`config.mk`:
```
export PLATFORM = asap7
export DESIGN_NAME = branch_pc_unit
export DESIGN_NICKNAME = d
export VERILOG_FILES = /design/src/rtl/branch_pc_unit.sv
export SDC_FILE = /design/constraint.sdc
export NUM_CORES = 1
export LEC_CHECK = 0
export BUFFER_PORTS_ARGS = -buffer_cell BUFx2_ASAP7_75t_R
export CAP_MARGIN = 20
export CORE_ASPECT_RATIO = 0.5
export CORE_MARGIN = 1.2
export CORE_UTILIZATION = 26
export CORNER = TC
export CTS_CLUSTER_SIZE = 16
export DETAILED_ROUTE_END_ITERATION = 7
export HOLD_SLACK_MARGIN = 15.0
export SKIP_CTS_REPAIR_TIMING = 1
export SYNTH_ARGS = -nofsm -noshare
export SYNTH_HDL_FRONTEND = slang
export SYNTH_SLANG_ARGS = --single-unit
```
`constraint.sdc`:
```
# times in ps, capacitances in fF
create_clock -name clk -period 740 [get_ports clk]
set_input_delay 37 -clock clk [delete_from_list [all_inputs] [get_ports clk]]
set_output_delay 37 -clock clk [all_outputs]
set_load 2 [all_outputs]
```
`src/rtl/branch_pc_unit.sv`:
```
// Next-PC stage for the single-cycle RV32I core: branch/JAL/JALR resolve, misaligned trap, branch stats.
// Redirect lands on pc one edge after presentation; stall freezes pc/epc/counters and drops trap.
module branch_pc_unit #(
    parameter logic [31:0] RESET_PC = 32'h0000_0000,
    parameter logic [31:0] TRAP_VEC = 32'h0000_0100,
    parameter int          CNT_W    = 16
) (
    input  logic             clk,
    input  logic             rst,
    input  logic             stall,
    input  logic             branch,
    input  logic             jal,
    input  logic             jalr,
    input  logic [2:0]       funct3,
    input  logic             a_lt_b,
    input  logic             a_ltu_b,
    input  logic             a_eq_b,
    input  logic [31:0]      imm,
    input  logic [31:0]      rs1_data,
    output logic [31:0]      pc,
    output logic [31:0]      pc_plus4,
    output logic             taken,
    output logic             trap,
    output logic [31:0]      epc,
    output logic [CNT_W-1:0] br_cnt,
    output logic [CNT_W-1:0] tk_cnt
);

    typedef struct packed {
        logic jalr;
        logic jal;
        logic br;
    } sel_t;

    localparam logic [CNT_W-1:0] CNT_MAX = {CNT_W{1'b1}};
    localparam logic [CNT_W-1:0] CNT_ONE = {{(CNT_W-1){1'b0}}, 1'b1};

    logic [31:0]      pc_q, pc_d;
    logic [31:0]      epc_q, epc_d;
    logic             trap_q, trap_d;
    logic [CNT_W-1:0] br_cnt_q, br_cnt_d;
    logic [CNT_W-1:0] tk_cnt_q, tk_cnt_d;

    sel_t        sel;
    logic        cond;
    logic [31:0] jalr_sum;
    logic [31:0] target;
    logic        misaligned;

    // Only the highest-priority control is allowed to act.
    always_comb begin
        sel      = '0;
        sel.jalr = jalr;
        sel.jal  = jal & ~jalr;
        sel.br   = branch & ~jal & ~jalr;
    end

    always_comb begin
        cond = 1'b0;
        case (funct3)
            3'b000:  cond = a_eq_b;
            3'b001:  cond = ~a_eq_b;
            3'b100:  cond = a_lt_b;
            3'b101:  cond = ~a_lt_b;
            3'b110:  cond = a_ltu_b;
            3'b111:  cond = ~a_ltu_b;
            default: cond = 1'b0;
        endcase
    end

    always_comb begin
        jalr_sum   = rs1_data + imm;
        taken      = sel.jalr | sel.jal | (sel.br & cond);
        target     = sel.jalr ? {jalr_sum[31:1], 1'b0} : (pc_q + imm);
        misaligned = taken & (target[1:0] != 2'b00);
    end

    always_comb begin
        pc_d     = pc_q;
        epc_d    = epc_q;
        trap_d   = 1'b0;
        br_cnt_d = br_cnt_q;
        tk_cnt_d = tk_cnt_q;
        if (!stall) begin
            if (misaligned) begin
                pc_d   = TRAP_VEC;
                epc_d  = pc_q;
                trap_d = 1'b1;
            end else if (taken) begin
                pc_d = target;
            end else begin
                pc_d = pc_q + 32'd4;
            end
            if (sel.br) begin
                if (br_cnt_q != CNT_MAX) begin
                    br_cnt_d = br_cnt_q + CNT_ONE;
                end
                // A taken branch that traps did not actually redirect.
                if (cond && !misaligned && tk_cnt_q != CNT_MAX) begin
                    tk_cnt_d = tk_cnt_q + CNT_ONE;
                end
            end
        end
    end

    always_ff @(posedge clk or posedge rst) begin
        if (rst) begin
            pc_q     <= RESET_PC;
            epc_q    <= 32'h0;
            trap_q   <= 1'b0;
            br_cnt_q <= '0;
            tk_cnt_q <= '0;
        end else begin
            pc_q     <= pc_d;
            epc_q    <= epc_d;
            trap_q   <= trap_d;
            br_cnt_q <= br_cnt_d;
            tk_cnt_q <= tk_cnt_d;
        end
    end

    always_comb begin
        pc       = pc_q;
        pc_plus4 = pc_q + 32'd4;
        trap     = trap_q;
        epc      = epc_q;
        br_cnt   = br_cnt_q;
        tk_cnt   = tk_cnt_q;
    end

endmodule

```
==> flow_metrics.py, run 1 <==
metrics = {
    "status": {
        "status": "completed",
    },
    "power": {
        "p_total_uw": 731,
        "p_comb_share_pct": 58.3,
        "p_seq_share_pct": 26.9,
        "p_sw_uw": 296,
        "switching_share_pct": 40.6,
        "powerDensity_mw_per_mm2": 4370,
        "peakVddDrop_mv": 1.56,
        "p_clk_share_pct": 14.8,
        "power.internal_uw": 434,
        "power_leakage_uw": 0.126,
    },
    "setup_path": {
        "crit_required_ps": 703,
        "worstPathArrival_ps": 593,
        "start_kind": "flip-flop",
        "cp_max_fo": 8,
        "path_class": "reg -> out",
        "end_kind": "primary output",
    },
    "floorplan": {
        "start_util_pct": 26.4,
        "dieArea_um2": 685,
        "core_region_area_um2": 550,
        "std_cell_rows": 61,
        "die-width_um": 35.8,
        "die_h_um": 19.1,
        "ios": 206,
    },
    "drt": {
        "ant_nets": 0,
        "drc": 0,
        "drt_iter0_drc": 218,
        "vias": 11800,
        "wl_per_cell_um": 2.53,
        "routed_wl_um": 3970,
        "dr.pass1.iters": 4,
        "viasPerCell": 7.56,
    },
    "final_layout": {
        "final_common_cell": "BUFx2",
        "drive_above_1_share_pct": 49.0,
        "antennaDiodeCount": 0,
        "syn2layout_area_growth_pct": 15.1,
        "ff_latch_area_um2": 35.3,
        "nNetsFinal": 1486,
        "final_cell_mix": "BUFx2, AO21x1, AND2x2",
        "final_util_pct": 30.4,
        "multiInputGateArea_um2": 99.8,
        "nFillCells": 2607,
    },
    "timing": {
        "fin_ws_ps": 110,
        "finalHoldViolations": 0,
        "skew_ps": 6.04,
        "min_period_ps": 630,
        "fin_crit_sh_pct": 85.1,
        "rsz0062_at_grt": "false",
        "worstMarginPinSlew_ps": 188,
        "fmax_ghz": 1.59,
        "fin_tns_setup_ps": 0,
        "relSlewSlack_pct": 41.4,
        "setup_violations": 0,
        "whs_ps": 22.3,
        "final_max_slew_viol_count": 0,
    },
    "clock_network": {
        "root_buffer": "BUFx8",
        "clk_pin_slew_ps": 23,
        "cts_buffers": 9,
        "cts_tree": "done",
        "cts_buffer_depth": 2,
        "clkLatencyLatePin_ps": 59,
        "cts_sinks": 93,
        "cts_htree_levels": 3,
    },
    "grt": {
        "grt.overflow.total": 0,
        "grt_pass1_wl_um": 5840,
        "grt_start_max_net_pins": 62,
        "grt_pass1_vias": 10400,
        "track_usage_pct": 6.73,
    },
    "placed_design": {
        "finalWeightedCongestion": 0.576,
        "hpwl_um": 3220,
        "port_buffers": 199,
        "dp_slack_ps": 170,
    },
    "synth": {
        "syn-cell-area_um2": 145,
        "synth-warning-count": 1,
        "ys.flop_type": "DFFASRHQNx1",
        "synth_seq_cells": 93,
        "seq_area_frac_synth_pct": 24.3,
        "avgSynthCellArea_um2": 0.125,
        "synth_cells": 1160,
        "synth-async-reset-ratio_pct": 100,
        "ys_types": 41,
    },
    "min_path": {
        "hold_class": "in -> async",
    },
    "flow_run": {
        "drv_cap": 0,
    },
}
[flip-flops by register name, summed over array words and instances, names as in the netlist]
register	flops
br_cnt	16
trap	1
epc	30
pc	30
tk_cnt	16
[power groups by stage]
| stage | Clock, uW | Combinational [uW] | Sequential, uW |
|---|---|---|---|
| 2_1_floorplan | 0 | 344 | 188 |
| 3_3_place_gp | 0 | 425 | 199 |
| 3_5_place_dp | 0 | 425 | 200 |
| 4_1_cts | 110 | 426 | 196 |
| 5_1_grt | 114 | 444 | 199 |
| 6_report | 108 | 426 | 197 |
[synth_stat cells (10+ instances only)]
cell / n / area share, %
DFFASRHQNx1: 93 / 24
OR5x1: 10 / 0.80
OR4x1: 11 / 0.77
OR2x2: 45 / 2.7
INVx1: 119 / 3.6
OR3x1: 29 / 1.7
BUFx2: 66 / 3.3
NOR2x1: 21 / 1.3
AND2x2: 120 / 7.2
AO221x1: 19 / 1.9
AO22x1: 22 / 2.0
MAJx2: 37 / 3.3
OAI21x1: 19 / 1.5
AND4x1: 10 / 0.70
OA21x2: 64 / 4.5
AOI21x1: 15 / 1.2
OA211x2: 30 / 2.4
AND3x1: 39 / 2.3
XOR2x2: 62 / 6.8
XNOR2x2: 94 / 10
AO21x1: 123 / 7.4
NAND2x1: 50 / 3.0
AO32x1: 20 / 1.6
[worst max-delay path, cell delays in order (launching register included)]
cell	delay, ps
DFFASRHQNx1	93
OR5x1	68
OR5x1	68
OR4x1	56
OR4x1	55
OR4x1	62
OR3x1	48
NOR2x1	20
XNOR2x2	38
BUFx2	22
[worst paths after layout]
path,start,to,slack (ps),cells past startpoint
min,rst,br_cnt[11]$_DFFE_PP0P_,22,3
min reg2reg,br_cnt[11]$_DFFE_PP0P_,br_cnt[11]$_DFFE_PP0P_,62,1
max in group asynchronous,rst,tk_cnt[14]$_DFFE_PP0P_,580,4
max reg2reg,pc[2]$_DFFE_PP0N_,pc[31]$_DFFE_PP0N_,166,9
max,pc[2]$_DFFE_PP0N_,pc_plus4[31],110,9
min in group clk,jalr,pc[31]$_DFFE_PP0N_,31,4
[layout make-up]
cell class | instances | area share, %
Clock buffer | 9 | 0.942
Clock inverter | 7 | 0.794
Inverter | 119 | 3.13
Multi-Input combinational cell | 879 | 59.7
Sequential cell | 93 | 21.1
Tap cell | 153 | 2.67
Tie cell | 100 | 2.62
Timing Repair Buffer | 206 | 9.04
[kinds of logic (layout without fill, tap and decap cells)]
kind of cell | count (synthesis) | in the layout | synth area share [%]
fa+ha+maj | 39 | 39 | 3.62
compound gates | 341 | 341 | 26.4
flops | 93 | 93 | 24.3
buf+inv | 186 | 341 | 6.95
xor+xnor | 157 | 157 | 17.3
other cells | 2 | 100 | 0.0602
simple gates | 342 | 342 | 21.3
[stage by stage]
step                      std cells  area, um^2
after floorplan                1258         150
after global placement         1549         164
after detailed placement       1549         164
after CTS                      1565         167
after global routing           1566         167
final                          1566         167
[layer usage]
layer,GRT usage (%),vias up,wire [um]
M7,0,-,0
M6,0,0,0
M5,2.49,0,245
M4,1.10,224,283
M3,14.2,683,1980
M2,14.9,6548,1460
M1,-,4378,-
Note: power is estimated with default switching activity, not from simulation.
==> run 2: changes to the inputs <==
--- a/config.mk
+++ b/config.mk
@@ -8,3 +8,2 @@
 export BUFFER_PORTS_ARGS = -buffer_cell BUFx2_ASAP7_75t_R
-export CAP_MARGIN = 20
 export CORE_ASPECT_RATIO = 0.5
@@ -20 +19,2 @@
 export SYNTH_SLANG_ARGS = --single-unit
+export TNS_END_PERCENT = 10
==> constraint.sdc (replaced) <==
# times in ps, capacitances in fF
create_clock -name clk -period 740 [get_ports clk]
set_input_delay 111 -clock clk [delete_from_list [all_inputs] [get_ports clk]]
set_output_delay 111 -clock clk [all_outputs]
set_load 2 [all_outputs]
==> run 2 against run 1 <==
Combinational power about the same. Sequential share of layout area increased by 0.059 points. Final cell count is essentially flat. Non-clock buffer count up 1. Largest power group unchanged. Sequential cell count is the same. Utilization shrank 0.085 points. Critical path type unchanged. Largest cell class unchanged. Total power is 0.15% higher. Register-to-register slack better by 4 ps.
==> flow_metrics.py, run 2 (synthesis gave the netlist of run 1 again) <==
metrics = {
    "drt": {
        "viasPerCell": 7.58,
        "drc": 0,
        "vias": 11900,
        "drt_iter0_drc": 214,
        "dr.pass1.iters": 4,
        "routed_wl_um": 3990,
        "ant_nets": 0,
        "wl_per_cell_um": 2.54,
    },
    "setup_path": {
        "cp_cell_sequence": "OR5x1 -> OR5x1 -> OR4x1 -> OR4x1 -> OR4x1 -> OR3x1 -> NOR2x1 -> XNOR2x2 -> BUFx2",
        "crit_family": "simple AND/OR/NAND/NOR gates",
        "r2r_cells": 9,
        "cp.depth": 9,
        "reg2reg_slack_ps": 170,
        "cp_max_fo": 8,
        "slowest_delay_ps": 91,
        "path_class": "reg -> out",
        "crit_buf_inv": 1,
        "end_kind": "primary output",
        "critPathSlowestCell": "DFFASRHQNx1",
        "worstPathArrival_ps": 588,
        "start_kind": "flip-flop",
        "path_common_cell": "OR4x1",
        "crit_required_ps": 629,
        "reg2reg_to": "pc[31]$_DFFE_PP0N_",
        "r2r_start": "pc[2]$_DFFE_PP0N_",
    },
    "clock_network": {
        "cts_htree_levels": 3,
        "cts_buffer_depth": 2,
        "clkLatencyLatePin_ps": 57,
        "cts_sinks": 93,
        "cts_tree": "done",
        "root_buffer": "BUFx8",
        "cts_buffers": 9,
        "clk_pin_slew_ps": 20,
    },
    "flow_run": {
        "drv_cap": 0,
    },
    "grt": {
        "grt_start_max_net_pins": 69,
        "m2_usage_pct": 15.3,
        "m3_usage_pct": 14.4,
        "track_usage_pct": 6.82,
        "grt.busiest_layer": "M2",
        "grt_use_m4_pct": 0.902,
        "grt_pass1_wl_um": 5890,
        "grt_pass1_vias": 10500,
        "grt.overflow.total": 0,
    },
    "floorplan": {
        "start_util_pct": 26.4,
        "die-width_um": 35.8,
        "std_cell_rows": 61,
        "ios": 206,
        "dieArea_um2": 685,
        "die_h_um": 19.1,
        "core_region_area_um2": 550,
    },
    "timing": {
        "fin_tns_setup_ps": 0,
        "finalHoldViolations": 0,
        "skew_ps": 4.65,
        "setup_violations": 0,
        "fin_crit_sh_pct": 94.4,
        "rsz0062_at_grt": "false",
        "fmax_ghz": 1.43,
        "final_max_slew_viol_count": 0,
        "relSlewSlack_pct": 15.6,
        "worstMarginPinSlew_ps": 270,
        "min_period_ps": 699,
    },
    "placed_design": {
        "port_buffers": 199,
        "finalWeightedCongestion": 0.581,
        "hpwl_um": 3250,
    },
    "power": {
        "powerDensity_mw_per_mm2": 4390,
        "power_leakage_uw": 0.126,
        "p_total_uw": 732,
        "peakVddDrop_mv": 1.29,
    },
    "final_layout": {
        "nNetsFinal": 1487,
        "final_cell_mix": "BUFx2, AO21x1, AND2x2",
        "drive_above_1_share_pct": 49.0,
        "final_common_cell": "BUFx2",
        "antennaDiodeCount": 0,
        "syn2layout_area_growth_pct": 14.7,
    },
    "min_path": {
        "hold_class": "reg -> reg",
        "min_path_cells": 1,
        "min_from": "br_cnt[11]$_DFFE_PP0P_",
        "whs_endpoint": "br_cnt[11]$_DFFE_PP0P_",
    },
    "status": {
        "status": "completed",
    },
}
## run 2: changes by cell type in the layout (fill, tap and decap cells not counted), sizes merged
cell / delta
INV: +1
CKINVDC: -3
BUF: +3
## run 2: worst max-delay path by stage
stage	startpoint	endpoint	slack, ps
after global routing	pc[2]$_DFFE_PP0N_	pc_plus4[31]	28
after CTS	pc[2]$_DFFE_PP0N_	pc_plus4[31]	43
after floorplan	pc[2]$_DFFE_PP0N_	pc_plus4[31]	148
after detailed placement	pc[2]$_DFFE_PP0N_	pc_plus4[31]	108
final	pc[2]$_DFFE_PP0N_	pc_plus4[31]	41
after global placement	pc[2]$_DFFE_PP0N_	pc_plus4[31]	112
## run 2: metrics by stage
stage | hold WS (ps) | util [%] | cells | cell area [um^2] | setup slack (ps)
2_1_floorplan | 59.3 | - | 1258 | 150 | 148
3_3_place_gp | 61.8 | 29.9 | 1551 | 164 | 112
3_5_place_dp | 62.2 | 29.9 | 1551 | 164 | 108
4_1_cts | 61.8 | 30.3 | 1567 | 167 | 43.0
5_1_grt | 64.1 | 30.3 | 1567 | 167 | 28.4
6_report | 61.5 | 30.3 | 1567 | 167 | 41.2
## run 2: report_power, final
group          total (uW)  internal [uW]  switching (uW)
combinational         426            221             204
sequential            197            165            31.2
clock                 109           53.5            55.8
total                 732            440             291
## run 2: metal layers
layer	wire length, um	part of all wire, %
M7	0	0
M6	0	0
M5	248	6.2
M4	275	6.9
M3	1990	50
M2	1480	37
## run 2: area by class of cell
class | count | area (um^2)
Fill cell | 2617 | 383
Multi-Input combinational cell | 879 | 99.8
Sequential cell | 93 | 35.3
Timing Repair Buffer | 207 | 15.2
Inverter | 119 | 5.23
Tap cell | 153 | 4.46
Tie cell | 100 | 4.37
Clock buffer | 11 | 1.92
Clock inverter | 5 | 0.408
==> run 3: changes to the inputs <==
Settings changed: CORE_UTILIZATION 26 to 44, PLACE_DENSITY from default to 0.67.
==> run 3 against run 2 <==
Sequential cell count did not move. Routed wire length down 4.1%. Sequential power hardly changed. Via count is 0.19% higher. Count of clock-buffer cells in the layout is 2 higher. Worst hold slack improved by 0.29 ps. Worst setup slack better by 2.1 ps. Non-clock buffer count is 1 higher. Critical path depth unchanged. Combinational power barely moved. Cell area is 0.57% lower. Critical endpoint unchanged. Largest cell class unchanged.
==> flow_metrics.py, run 3 (synthesis gave the netlist of run 1 again) <==
metrics = {
    "status": {
        "status": "completed",
    },
    "setup_path": {
        "cp.depth": 9,
        "crit_buf_inv": 1,
        "path_common_cell": "OR4x1",
        "start_kind": "flip-flop",
        "crit_family": "simple AND/OR/NAND/NOR gates",
        "path_class": "reg -> out",
        "cp_max_fo": 6,
        "end_kind": "primary output",
        "crit_required_ps": 629,
        "slowest_delay_ps": 82,
        "r2r_cells": 9,
        "cp_cell_sequence": "OR5x1 -> OR5x1 -> OR4x1 -> OR4x1 -> OR4x1 -> OR3x1 -> NOR2x1 -> XNOR2x2 -> BUFx2",
        "worstPathArrival_ps": 586,
        "critPathSlowestCell": "DFFASRHQNx1",
    },
    "floorplan": {
        "dieArea_um2": 428,
        "std_cell_rows": 47,
        "die_h_um": 15.2,
        "core_region_area_um2": 325,
        "ios": 206,
        "start_util_pct": 44.6,
        "die-width_um": 28.1,
    },
    "final_layout": {
        "final_cell_mix": "BUFx2, AO21x1, AND2x2",
        "syn2layout_area_growth_pct": 14.1,
        "layoutNonFillerInstCount": 1533,
        "final_util_pct": 50.9,
        "multiInputGateArea_um2": 99.8,
        "final_common_cell": "BUFx2",
        "antennaDiodeCount": 0,
        "nNetsFinal": 1488,
        "nFillCells": 1789,
        "drive_above_1_share_pct": 49.0,
        "ff_latch_area_um2": 35.3,
    },
    "clock_network": {
        "cts_buffer_depth": 2,
        "cts_tree": "done",
        "cts_buffers": 9,
        "clk_pin_slew_ps": 19,
        "clkLatencyLatePin_ps": 57,
        "root_buffer": "BUFx8",
        "cts_htree_levels": 3,
        "cts_sinks": 93,
    },
    "grt": {
        "m2_usage_pct": 24.0,
        "grt_start_max_net_pins": 49,
        "grt_pass1_wl_um": 5690,
        "grt.overflow.total": 0,
        "grt_pass1_vias": 10600,
        "grt_use_m4_pct": 2.38,
        "track_usage_pct": 10.4,
        "m3_usage_pct": 21.4,
        "grt.busiest_layer": "M2",
    },
    "drt": {
        "viasPerCell": 7.76,
        "routed_wl_um": 3830,
        "vias": 11900,
        "drt_iter0_drc": 225,
        "dr.pass1.iters": 4,
        "ant_nets": 0,
        "wl_per_cell_um": 2.50,
        "drc": 0,
    },
    "timing": {
        "whs_ps": 61.8,
        "rsz0062_at_grt": "false",
        "fmax_ghz": 1.44,
        "min_period_ps": 697,
        "fin_crit_sh_pct": 94.2,
        "fin_tns_setup_ps": 0,
        "fin_ws_ps": 43.3,
        "setup_violations": 0,
        "worstMarginPinSlew_ps": 164,
        "relSlewSlack_pct": 48.8,
        "finalHoldViolations": 0,
        "skew_ps": 4.06,
        "final_max_slew_viol_count": 0,
    },
    "placed_design": {
        "finalWeightedCongestion": 0.595,
        "port_buffers": 199,
        "hpwl_um": 3070,
        "dp_cells": 1517,
        "dp_slack_ps": 112,
    },
    "min_path": {
        "min_path_cells": 1,
        "hold_class": "reg -> reg",
    },
    "power": {
        "peakVddDrop_mv": 1.72,
        "powerDensity_mw_per_mm2": 4410,
        "power_leakage_uw": 0.126,
    },
    "flow_run": {
        "drv_cap": 0,
    },
}
==> run 3: changes by cell type in the layout (fill, tap and decap cells not counted) <==
cell / delta
BUFx3: +1
BUFx2: +2
BUFx8: -1
INVx3: +1
INVx4: -3
BUFx10: +1
==> run 3: report_power, final <==
| part | switching, uW | internal (uW) |
|---|---|---|
| Clock | 53.1 | 55.8 |
| Sequential | 29.8 | 166 |
| Combinational | 205 | 222 |
==> run 3: area by class of cell <==
class / count / area share, %
Clock buffer: 13 / 1.27
Clock inverter: 3 / 0.132
Inverter: 119 / 3.16
Multi-Input combinational cell: 879 / 60.2
Sequential cell: 93 / 21.3
Tap cell: 118 / 2.08
Tie cell: 100 / 2.64
Timing Repair Buffer: 208 / 9.23
==> run 3: worst paths after layout <==
kind / startpoint / end / slack (ps)
max in group asynchronous: rst / pc[7]$_DFFE_PP0N_ / 523
worst min register to register: tk_cnt[11]$_DFFE_PP0P_ / tk_cnt[11]$_DFFE_PP0P_ / 62
worst max-delay path: pc[3]$_DFFE_PP0N_ / pc_plus4[31] / 43
min in group asynchronous: rst / br_cnt[1]$_DFFE_PP0P_ / 76
worst max register to register: pc[3]$_DFFE_PP0N_ / pc[31]$_DFFE_PP0N_ / 174
worst min-delay path: tk_cnt[11]$_DFFE_PP0P_ / tk_cnt[11]$_DFFE_PP0P_ / 62
==> run 3: stage by stage <==
step           cell area [um^2]  total power, uW
4_1_cts                     166              731
6_report                    166              731
5_1_grt                     166              755
2_1_floorplan               150              532
3_5_place_dp                163              623
3_3_place_gp                163              620
==> run 3: layer usage <==
| metal | routed length (um) | part of all wire [%] |
|---|---|---|
| M7 | 0 | 0 |
| M6 | 0 | 0 |
| M5 | 176 | 4.6 |
| M4 | 327 | 8.5 |
| M3 | 1870 | 49 |
| M2 | 1450 | 38 |
==> run 3: worst reg2reg max path, stage by stage (launching register included) <==
cell         delay [ps]
DFFASRHQNx1          82
OR5x1                67
OR5x1                69
OR4x1                62
OR4x1                58
OR4x1                62
OR3x1                49
OR5x1                50
OA211x2              40
OAI21x1               9
